File: src/rtl/pwm_pkg.sv
// Shared types and defaults for the PWM generator.
// Holds the run-state encoding and the default datapath width.
package pwm_pkg;

  localparam int WIDTH = 8;

  typedef enum logic [1:0] {
    IDLE = 2'd0,
    RUN  = 2'd1,
    STOP = 2'd2
  } state_t;

endpackage

File: src/rtl/pwm_period_cnt.sv
// PWM position counter: counts 0..period while run is high.
// wrap marks the last clock of each PWM cycle.
module pwm_period_cnt
  import pwm_pkg::*;
#(
  parameter int N = WIDTH
) (
  input  logic         clock,
  input  logic         reset_n,
  input  logic         run,
  input  logic [N-1:0] period,
  output logic [N-1:0] cnt,
  output logic         wrap
);

  localparam logic [N-1:0] ONE = {{(N-1){1'b0}}, 1'b1};

  assign wrap = run && (cnt == period);

  always_ff @(posedge clock or negedge reset_n) begin
    if (!reset_n) begin
      cnt <= '0;
    end else if (!run || wrap) begin
      cnt <= '0;
    end else begin
      cnt <= cnt + ONE;
    end
  end

endmodule

File: src/rtl/pwm_gen.sv
// PWM generator with staged period/duty updates and graceful stop.
// Define PWM_GEN_IRQ_EN to add the sticky irq output and irq_clr input.
module pwm_gen
  import pwm_pkg::*;
#(
  parameter int N = WIDTH
) (
  input  logic         clock,
  input  logic         reset_n,
  input  logic         en,
  input  logic [N-1:0] period,
  input  logic [N-1:0] duty,
  input  logic         load,
  output logic [N-1:0] cnt,
  output logic         pwm_out,
  output logic         period_end,
`ifdef PWM_GEN_IRQ_EN
  output logic         irq,
  input  logic         irq_clr,
`endif
  output logic         busy
);

  state_t       state;
  logic [N-1:0] per_act;
  logic [N-1:0] duty_act;
  logic [N-1:0] per_stg;
  logic [N-1:0] duty_stg;
  logic         pend;
  logic         wrap;

  assign busy = (state != IDLE);

  pwm_period_cnt #(.N(N)) u_cnt (
    .clock   (clock),
    .reset_n (reset_n),
    .run     (busy),
    .period  (per_act),
    .cnt     (cnt),
    .wrap    (wrap)
  );

  assign period_end = wrap;
  assign pwm_out    = busy && (cnt < duty_act);

  always_ff @(posedge clock or negedge reset_n) begin
    if (!reset_n) begin
      state    <= IDLE;
      per_act  <= '0;
      duty_act <= '0;
      per_stg  <= '0;
      duty_stg <= '0;
      pend     <= 1'b0;
    end else begin
      if (load) begin
        per_stg  <= period;
        duty_stg <= duty;
      end
      pend <= wrap ? 1'b0 : (pend | load);
      // a load on the wrap clock bypasses staging
      if (wrap) begin
        if (load) begin
          per_act  <= period;
          duty_act <= duty;
        end else if (pend) begin
          per_act  <= per_stg;
          duty_act <= duty_stg;
        end
      end
      unique case (state)
        IDLE: begin
          if (en) begin
            state    <= RUN;
            per_act  <= period;
            duty_act <= duty;
          end
        end
        RUN: begin
          if (!en) state <= wrap ? IDLE : STOP;
        end
        STOP: begin
          if (en)        state <= RUN;
          else if (wrap) state <= IDLE;
        end
        default: state <= IDLE;
      endcase
    end
  end

`ifdef PWM_GEN_IRQ_EN
  always_ff @(posedge clock or negedge reset_n) begin
    if (!reset_n) begin
      irq <= 1'b0;
    end else if (wrap) begin
      irq <= 1'b1;
    end else if (irq_clr) begin
      irq <= 1'b0;
    end
  end
`endif

endmodule

File: config.mk
export PLATFORM = ihp-sg13g2
export DESIGN_NAME = pwm_gen
export DESIGN_NICKNAME = d
export VERILOG_FILES = /design/src/rtl/pwm_pkg.sv /design/src/rtl/pwm_period_cnt.sv /design/src/rtl/pwm_gen.sv
export SDC_FILE = /design/constraint.sdc
export NUM_CORES = 1
export LEC_CHECK = 0
export BUFFER_PORTS_ARGS = -buffer_cell sg13g2_buf_4
export CORE_UTILIZATION = 45
export CTS_CLUSTER_DIAMETER = 100
export DETAILED_ROUTE_END_ITERATION = 10
export GPL_TIMING_DRIVEN = 0
export PLACE_DENSITY = 0.74
export SETUP_SLACK_MARGIN = 0.02
export SYNTH_ARGS = -nofsm -noshare
export SYNTH_HDL_FRONTEND = slang
export SYNTH_SLANG_ARGS = --single-unit
File: constraint.sdc
create_clock -name clock -period 2.1 [get_ports clock]
set_clock_uncertainty 0.2 [all_clocks]
set_input_delay 0.315 -clock clock [delete_from_list [all_inputs] [get_ports clock]]
set_output_delay 0.315 -clock clock [all_outputs]
set_load 0.1 [all_outputs]
======== After elaboration in Yosys (flattened, before gate mapping) ========
Cells that the tools add are included.
operators by class
  reductions and logical operators ........ 7
  add/subtract/negate cells ............... 1
  magnitude comparators ................... 1
  bitwise gates (word level) .............. 1
  mux-type cells .......................... 18
  eq/ne operators ......................... 6
operators by type and width
  operator                                                          number
  8-bit 2-to-1 mux                                                  11
  2-bit 2-to-1 mux                                                  5
  8-bit by 1-bit adder with 8-bit output (second input constant)    1
  8-bit == test                                                     1
  8-bit less-than comparator                                        1
  2-bit one-hot mux with 3 select lines                             1
  2-bit != test (second input constant)                             2
  3-bit by 2-bit != test with 1-bit output (second input constant)  1
  3-bit AND reduction                                               1
  2-bit by 1-bit == test with 1-bit output (second input constant)  1
  2-bit == test (second input constant)                             1
  1-bit logical AND                                                 2
  2-bit zero test                                                   1
  2-bit nonzero test                                                1
  1-bit zero test                                                   1
  1-bit logical OR                                                  1
  1-bit 2-to-1 mux                                                  1
  1-bit bitwise OR                                                  1
storage, ports and cells
  logic and storage cells ................. 41
  input port bits ......................... 20
  output and inout port bits .............. 11
  flip-flop bits (word level) ............. 43

======== Longest topological paths before layout ========
Gate-level depths: netlist of the first run.
  depth after elaboration ................. 5
  mapped depth ............................ 7
  mapped depth without buffers ............ 6

======== Cells and area by module ========
A second synthesis of the first run with hierarchy kept.
second synthesis, totals
  cells, all modules ...................... 274
  area total of the unflattened synthesis .. 4319.4 µm²
modules (own cells, without submodules)
  module          times used  cells an instance  area an instance (µm²)  seq. area each (µm²)
  pwm_gen         1           231                3537.4                  1714.6
  pwm_period_cnt  1           43                 782.0                   391.9

======== Worst setup path after synthesis of the first run ========
OpenSTA, ideal clock, no wires.
  kind .................................... register to register
  start ................................... register u_cnt.cnt[4]
  end ..................................... register u_cnt.cnt[0]
  required time ........................... 1.760 ns
  cell stages (with the launch flop) ...... 7
  library setup time ...................... 0.140 ns
  data arrival time ....................... 2.331 ns
  path buffers ............................ 1
  setup slack ............................. -0.571 ns
  cells stage by stage .................... dfrbpq_1 xnor2_1 nand4_1 nor3_1 or2_1 buf_1 nor2_1
between the ends
  longest elaborated chain between the ends .. 4
ends and longest elaborated chain
  what                    line                  RTL
  start, declared         pwm_period_cnt.sv:12  output logic [N-1:0] cnt,
  start signal, assigned  pwm_period_cnt.sv:26  cnt <= cnt + ONE;
  8-bit == test           pwm_period_cnt.sv:18  assign wrap = run && (cnt == period);
  1-bit logical AND       pwm_period_cnt.sv:18
  named net period_end    pwm_gen.sv:16         output logic period_end,
  1-bit logical OR        pwm_period_cnt.sv:23  end else if (!run || wrap) begin
  8-bit 2-to-1 mux        pwm_period_cnt.sv:23
The timed path passes the listed nets, and every way through them passes these cells.
A chain may end at the register's enable or synchronous reset.

======== Final worst setup path of the first run ========
  start ................................... register u_cnt.cnt[1]
  end ..................................... register per_act[2]
between the ends
  longest elaborated chain between the ends .. 5
ends and longest elaborated chain
  what                  line                  RTL
  8-bit == test *       pwm_period_cnt.sv:18
  1-bit logical AND *   pwm_period_cnt.sv:18
  8-bit 2-to-1 mux *    pwm_gen.sv:61         if (wrap) begin
  8-bit 2-to-1 mux      pwm_gen.sv:72         if (en) begin
  8-bit 2-to-1 mux *    pwm_gen.sv:70         unique case (state)
  end signal, assigned  pwm_gen.sv:63         per_act <= period;
  end signal, assigned  pwm_gen.sv:66         per_act <= per_stg;
  end signal, assigned  pwm_gen.sv:74         per_act <= period;
  end, declared         pwm_gen.sv:25         logic [N-1:0] per_act;
Every way passes the cells marked *; elsewhere a longest branch is shown, timed or not.

==> impl_metrics.yaml, run 1 <==
run_status:
  status: "finished, final reports clean"
min_path:
  hold_class: "in2reg"
power_and_ir_drop:
  leakagePower_nw: 245
  ir_worst_vdd_mv: 4.97
  p_per_area_mw_per_mm2: 498
floorplanning:
  start_util: 0.474
  die_x_um: 126
  core_area_mm2: 0.00789
  fp.dieH_um: 126
  row_count: 23
  die_area_mm2: 0.0159
  ioPinCount: 31
  taps: 0
layout:
  stdcell_count: 220
  diodes: 0
  fin_nets: 235
  final_layout_size_suffix_gt1_frac: 0.282
  syn_to_final_growth_pct: 18.4
  stdcell_area_mm2: 0.00443
sta:
  final_max_slew_viol_count: 0
  setup_viol: 0
  slew_headroom: 0.889
  finalHoldViolCount: 0
  fin_ws_ns: 0.232
  tns_ns: 0
  hold_slack_ns: 0.0332
  worst_pin_slew_ns: 0.279
  min_period_ns: 1.87
  fmax_mhz: 535
  drv_fanout: 0
  period_share: 0.890
  rsz0062_at_grt: "no"
setup_path:
  cp_max_fo: 8
  cp.arrival_ns: 1.78
  worstSetupPathType: "reg2reg"
  cp.required_ns: 2.01
  start_kind: "register"
  critPathCaptureType: "register"
logic_synthesis:
  syn_inst: 164
  syn_nets: 184
  ys.flop_type: "dfrbpq_1"
  yosysSeqAreaShare: 0.563
  synth-warning-count: 1
  yosys_register_bits: 43
  synthesis.area_mm2: 0.00374
  syn_avg_cell_area_um2: 22.8
  yosysUniqueCellTypes: 22
clocking:
  cts_sinks: 43
  holdBufCountCts: 0
  numCtsBuffers: 9
  cts_max_level: 3
  cts_resized: 0
  worstSkewPairLatency_ns: 0.23
  cts_tree: "done"
  cts.clk_slew.worst_paths_ns: 0.05
  root_buffer: "buf_4"
  clk_path_buf_depth: 2
  postCtsSetupBuffers: 1
routing:
  finalWirelength_um: 6360
  drc: 0
  ant_nets: 0
  drt-vias-per-instance: 6.24
  num_vias: 1372
  routedWlPerCell_um: 28.9
  first_pass_iters: 4
  drt_iter0_markers: 53
placed_design:
  placed_area_mm2: 0.00425
  dp.cells: 203
  place_ws_ns: -0.0835
  io_buffers: 29
  place.gp.congestion: 0.476
  dp_hpwl_um: 4930
grt:
  overflow: 0
  grt_pass1_wl_um: 10300
  antenna_found_initial: 0
  grt_start_max_net_pins: 9
  grt_pass1_vias: 1525
  grt.total_usage: 0.0602
job:
  maxCapViolations: 0
[logic make-up after synthesis]
group                     synth area share
AOI/OAI and AO/OA                   0.0228
muxes                                0.241
DFF                                  0.563
and+or+nand+nor                     0.0820
xor gates and xnor gates            0.0660
buffers and inverters               0.0257
[cell usage after synthesis, types with 2 or more instances]
cell / instances / area [um^2]
buf_1: 4 / 29.0
dfrbpq_1: 43 / 2110
xor2_1: 3 / 43.5
o21ai_1: 2 / 18.1
nor2b_1: 2 / 18.1
a221oi_1: 2 / 29.0
mux2_1: 32 / 581
nand2b_1: 4 / 36.3
nor3_1: 3 / 27.2
xnor2_1: 14 / 203
inv_1: 8 / 43.5
or2_1: 2 / 18.1
nand3_1: 3 / 27.2
nor2_1: 13 / 94.3
nand2_1: 4 / 29.0
mux2_2: 16 / 319
a21oi_1: 3 / 27.2
nand4_1: 2 / 21.8
[layout by cell type (no fill, tap or decap), drive strengths merged]
master	count
a21oi	3
a221oi	2
a22oi	1
buf	56
dfrbpq	43
inv	13
mux2	48
nand2	4
nand2b	4
nand3	3
nand3b	1
nand4	2
nor2	13
nor2b	2
nor3	3
nor4	1
o21ai	2
or2	2
xnor2	14
xor2	3
[path summary, 6_finish.rpt]
check,from,to,slack [ns],depth (start not counted)
setup reg to reg,u_cnt.cnt[1],per_act[2],0.23,7
hold / removal,en,state[1],0.03,2
min in group asynchronous,reset_n,duty_stg[1],0.24,2
max in group asynchronous,reset_n,duty_stg[5],1.13,3
hold reg to reg,state[0],state[0],0.10,1
setup / recovery,u_cnt.cnt[1],per_act[2],0.23,7
[per-stage QoR]
| stage | util | power (mW) |
|---|---|---|
| after floorplan | - | 1.72 |
| after global placement | 0.530 | 1.84 |
| after detailed placement | 0.539 | 1.86 |
| after CTS | 0.562 | 2.22 |
| after global routing | 0.562 | 2.31 |
| final | 0.562 | 2.20 |
[power breakdown]
part	switching [mW]	internal (mW)	total (mW)
registers	0.0823	1.29	1.37
clock network	0.181	0.175	0.357
logic	0.235	0.242	0.477
total	0.499	1.71	2.20
[cell type report]
class                           instances  area [um^2]
Fill cell                             417         3460
Sequential cell                        43         2120
Clock inverter                          5         27.2
Inverter                                8         43.5
Multi-Input combinational cell        108         1550
Clock buffer                           11          145
Timing Repair Buffer                   40          501
Buffer                                  5         52.6
[per-layer routing]
metal   wire (um)  up-vias  global-route usage
Metal3       2750       17              0.0948
Metal5          0        -                   0
Metal1          -      708                   -
Metal2       3530      647               0.153
Metal4         83        0                   0
[state kept, by name, summed over array words and instances (netlist names)]
name / cells
duty_act: 8
duty_stg: 8
pend: 1
per_act: 8
per_stg: 8
state: 2
u_cnt.cnt: 8
[worst max-delay path: stages, from the launching register on]
cell      delay [ns]
dfrbpq_2        0.24
xnor2_1         0.11
nand4_1         0.25
nor4_2          0.23
buf_8           0.13
buf_1           0.24
mux2_1          0.23
mux2_1          0.12
No activity file was read; power rests on OpenSTA's default activity.
==> run 2, diff against run 1 <==
--- a/config.mk
+++ b/config.mk
@@ -10,7 +10,7 @@
 export CTS_CLUSTER_DIAMETER = 100
 export DETAILED_ROUTE_END_ITERATION = 10
 export GPL_TIMING_DRIVEN = 0
-export PLACE_DENSITY = 0.74
+export PLACE_DENSITY_LB_ADDON = 0.2
 export SETUP_SLACK_MARGIN = 0.02
 export SYNTH_ARGS = -nofsm -noshare
 export SYNTH_HDL_FRONTEND = slang
==> run 2 against run 1 <==
  * First-iteration DRC count increased by 45%
  * Total power increased by 0.21%
  * Via count decreased by 0.22%
  * Register-to-register slack about the same
  * Combinational power about the same
  * Non-clock buffer count increased by 1
  * Final cell count increased by 0.45%
  * Sequential cell count unchanged
  * Clock-buffer cell count unchanged
  * Fmax decreased by 0.64%
  * Critical endpoint is now duty_act[4]
  * Largest cell class unchanged
  * Largest power group unchanged
  * Highest routed layer unchanged
==> impl_metrics.yaml, run 2 (same netlist as run 1, synthesis figures left out) <==
grt:
  grt.total_usage: 0.0609
  overflow: 0
  antenna_found_initial: 0
  grt_pass1_vias: 1511
  grt_pass1_wl_um: 10300
  grt_start_max_net_pins: 9
run_status:
  status: "finished, final reports clean"
floorplanning:
  core_area_mm2: 0.00789
  ioPinCount: 31
  die_area_mm2: 0.0159
  fp.dieH_um: 126
  row_count: 23
  start_util: 0.474
  die_x_um: 126
  taps: 0
setup_path:
  cp.required_ns: 2.01
  cp.arrival_ns: 1.79
  start_kind: "register"
  cp_max_fo: 8
  worstSetupPathType: "reg2reg"
  critPathCaptureType: "register"
sta:
  fin_ws_ns: 0.220
  tns_ns: 0
  finalHoldViolCount: 0
  worst_pin_slew_ns: 0.286
  fmax_mhz: 532
  rsz0062_at_grt: "no"
  final_max_slew_viol_count: 0
  setup_viol: 0
  period_share: 0.895
  drv_fanout: 0
  slew_headroom: 0.886
  min_period_ns: 1.88
  hold_slack_ns: 0.0750
routing:
  first_pass_iters: 4
  metal4_length_um: 54
  drc: 0
  finalWirelength_um: 6330
  num_vias: 1369
  ant_nets: 0
  route.layer.metal2.wl_um: 3470
  drt-vias-per-instance: 6.19
  routedWlPerCell_um: 28.7
  dr_wl_metal3_um: 2810
  drt_iter0_markers: 77
clocking:
  cts_max_level: 3
  root_buffer: "buf_4"
  cts_sinks: 43
  clk_path_buf_depth: 2
  numCtsBuffers: 9
  cts_tree: "done"
  worstSkewPairLatency_ns: 0.23
  cts.clk_slew.worst_paths_ns: 0.04
layout:
  fin_util: 0.564
  fin_nets: 236
  final_layout_size_suffix_gt1_frac: 0.281
  layout_common_cells: "38 x buf_4, 38 x dfrbpq_1, 32 x mux2_1"
  stdcell_area_mm2: 0.00445
  multi_input_area_mm2: 0.00155
  diodes: 0
  stdcell_count: 221
  syn_to_final_growth_pct: 18.9
  register_area_mm2: 0.00212
  n_fill_cell: 417
placed_design:
  dp.cells: 203
  io_buffers: 29
  place.gp.congestion: 0.471
  placed_area_mm2: 0.00425
  place_ws_ns: -0.0339
  dp_hpwl_um: 5000
min_path:
  hold_class: "in2reg"
job:
  maxCapViolations: 0
power_and_ir_drop:
  leakagePower_nw: 246
  p_per_area_mw_per_mm2: 497
  total_power_mw: 2.21
  ir_worst_vdd_mv: 9.41
-- run 2: changes by cell type in the layout (fill, tap and decap cells not counted), sizes merged --
| cell | delta |
|---|---|
| dlygate4sd3 | +1 |
-- run 2: routing by layer --
metal,global-route usage,vias to the layer above,part of all wire
Metal5,0,-,0
Metal1,-,715,-
Metal3,0.0948,15,0.44
Metal2,0.156,639,0.55
Metal4,0,0,0.0085
-- run 2: repair_timing --
| item | in CTS | in global routing |
|---|---|---|
| hold buffers | 0 | 1 |
| setup buffers | 1 | 0 |
| endpoints found under the setup margin | 8 | 0 |
| hold endpoints to repair | 0 | 1 |
| resized for setup | 0 | 0 |
-- run 2: report_power, final --
group	switching, mW	internal [mW]	total [mW]
logic	0.233	0.243	0.476
registers	0.0817	1.29	1.37
clock network	0.188	0.175	0.363
total	0.503	1.71	2.21
-- run 2: final timing paths --
path / slack, ns / depth (start not counted) / to / from
setup / recovery: 0.22 / 7 / duty_act[4] / u_cnt.cnt[4]
hold / removal: 0.07 / 2 / per_act[2] / period[2]
setup reg to reg: 0.22 / 7 / duty_act[4] / u_cnt.cnt[4]
hold reg to reg: 0.12 / 1 / state[0] / state[1]
max in group asynchronous: 1.13 / 3 / state[1] / reset_n
min in group asynchronous: 0.23 / 2 / per_stg[1] / reset_n
-- run 2: layout make-up --
type / count / share of cell area
buffer: 5 / 0.0118
clock buffer: 11 / 0.0326
clock inverter: 5 / 0.00612
inverter: 8 / 0.00979
multi-input combinational: 108 / 0.348
sequential: 43 / 0.476
timing repair buffer: 41 / 0.116
-- run 2: critical path, cell delays in order, from the launching register on --
cell and delay, ns:
dfrbpq_2 0.25, xnor2_1 0.11, nand4_1 0.24, nor4_2 0.26, buf_8 0.13, buf_1 0.23
mux2_1 0.22, mux2_1 0.12
==> run 3, diff against run 2 <==
--- a/config.mk
+++ b/config.mk
@@ -6,6 +6,7 @@
 export NUM_CORES = 1
 export LEC_CHECK = 0
 export BUFFER_PORTS_ARGS = -buffer_cell sg13g2_buf_4
+export CORE_ASPECT_RATIO = 1.4
 export CORE_UTILIZATION = 45
 export CTS_CLUSTER_DIAMETER = 100
 export DETAILED_ROUTE_END_ITERATION = 10
==> run 3 against run 2 <==
  * Core utilization is 1.7 points lower
  * Non-clock buffer count stayed put
  * Sequential cell count did not move
  * Worst setup slack improved by 0.0088 ns
  * Sequential power is essentially flat
  * First-iteration DRC count grew 12%
  * Via count decreased by 2.6%
  * Total power is essentially flat
  * Sequential share of layout area unchanged
  * Highest routed layer unchanged
  * Worst hold slack got worse by 0.0012 ns
  * Register-to-register slack about the same
==> impl_metrics.yaml, run 3 (same netlist as run 1, synthesis figures left out) <==
run_status:
  status: "finished, final reports clean"
grt:
  grt_pass1_wl_um: 10400
  grt.total_usage: 0.0625
  antenna_found_initial: 0
  overflow: 0
  grt_pass1_vias: 1495
  grt_start_max_net_pins: 9
layout:
  syn_to_final_growth_pct: 18.9
  layout_common_cells: "38 x buf_4, 38 x dfrbpq_1, 32 x mux2_1"
  final_layout_size_suffix_gt1_frac: 0.281
  n_fill_cell: 444
  register_area_mm2: 0.00212
  fin_util: 0.547
  multi_input_area_mm2: 0.00155
  fin_nets: 236
  diodes: 0
clocking:
  root_buffer: "buf_4"
  cts.clk_slew.worst_paths_ns: 0.05
  cts_max_level: 3
  worstSkewPairLatency_ns: 0.23
  cts_resized: 0
  numCtsBuffers: 9
  cts_sinks: 43
  clk_path_buf_depth: 2
  cts_tree: "done"
setup_path:
  cp.arrival_ns: 1.78
  r2r_end: "per_act[2]"
  start_kind: "register"
  worstSetupPathType: "reg2reg"
  cp_cell_sequence: "xnor2_1 -> nand4_1 -> nor4_2 -> buf_8 -> buf_1 -> mux2_1 -> mux2_1"
  cp-startpoint: "u_cnt.cnt[4]"
  cp_common_cell: "mux2_1"
  rr_worst_depth: 7
  cp_max_fo: 8
  cp.required_ns: 2.01
  regToRegSetupSlack_ns: 0.23
  critPathCaptureType: "register"
  cp_slowest_cell: "nor4_2"
  r2r-start: "u_cnt.cnt[4]"
  crit_path_max_incr_delay_ns: 0.25
sta:
  setup_viol: 0
  slew_headroom: 0.877
  drv_fanout: 0
  final_max_slew_viol_count: 0
  tns_ns: 0
  fmax_mhz: 534
  rsz0062_at_grt: "no"
  worst_pin_slew_ns: 0.308
  period_share: 0.891
  min_period_ns: 1.87
  finalHoldViolCount: 0
min_path:
  whs_path_depth: 2
  min-delay-start: "period[0]"
  hold_end: "per_act[0]"
  hold_class: "in2reg"
floorplanning:
  taps: 0
  die_area_mm2: 0.0160
  fp.dieH_um: 143
  die_x_um: 112
  row_count: 28
  core_area_mm2: 0.00813
  start_util: 0.460
  ioPinCount: 31
power_and_ir_drop:
  leakagePower_nw: 258
  p_per_area_mw_per_mm2: 497
  ir_worst_vdd_mv: 3.28
  total_power_mw: 2.21
routing:
  drt_iter0_markers: 86
  ant_nets: 0
  num_vias: 1333
  drc: 0
  routedWlPerCell_um: 29.6
  finalWirelength_um: 6550
  first_pass_iters: 4
  drt-vias-per-instance: 6.03
placed_design:
  io_buffers: 29
  dp_hpwl_um: 5090
  place.gp.congestion: 0.487
job:
  maxCapViolations: 0
## run 3: worst max-delay path by stage
| stage | slack [ns] | to |
|---|---|---|
| floorplan | 0.03 | u_cnt.cnt[1] |
| global placement | 0.21 | duty_act[6] |
| detailed placement | -0.12 | per_act[2] |
| CTS | 0.20 | per_act[2] |
| global route | 0.08 | duty_act[4] |
| finish | 0.23 | per_act[2] |
## run 3: metal layers
| metal | GRT usage | wire (um) | vias up |
|---|---|---|---|
| Metal3 | 0.0860 | 2650 | 12 |
| Metal4 | 0 | 99 | 0 |
| Metal2 | 0.175 | 3800 | 609 |
| Metal1 | - | - | 712 |
| Metal5 | 0 | 0 | - |
## run 3: per-stage QoR
step / std cells / area [um^2] / setup slack (ns) / hold slack [ns]
2_1_floorplan: 164 / 3760 / 0.0298 / 0.0706
3_3_place_gp: 193 / 4180 / 0.209 / 0.0839
3_5_place_dp: 203 / 4250 / -0.119 / 0.0899
4_1_cts: 220 / 4430 / 0.202 / 0.0123
5_1_grt: 221 / 4450 / 0.0760 / 0.0494
6_report: 221 / 4450 / 0.228 / 0.0738
## run 3: critical path, delay by kind of cell, from the launching register on
kind	cells	cell delay, ns
muxes	2	0.35
xor gates and xnor gates	1	0.11
and+or+nand+nor	2	0.48
DFF	1	0.24
buffers and inverters	2	0.37
## run 3: timing repair
action / 4_1_cts / 5_1_grt
hold endpoints to repair: 0 / 1
setup buffers: 1 / 0
setup endpoints to repair: 8 / 0
hold buffers: 0 / 1
## run 3: area by class of cell
| type | count | area share |
|---|---|---|
| clock inverter | 5 | 0.00612 |
| timing repair buffer | 41 | 0.116 |
| inverter | 8 | 0.00979 |
| buffer | 5 | 0.0118 |
| multi-input combinational | 108 | 0.348 |
| clock buffer | 11 | 0.0326 |
| sequential | 43 | 0.476 |
## run 3: report_power, final
part / internal [mW] / total, mW / switching, mW
Combinational: 0.243 / 0.481 / 0.238
Sequential: 1.29 / 1.37 / 0.0790
Clock: 0.175 / 0.361 / 0.186
Total: 1.71 / 2.21 / 0.503
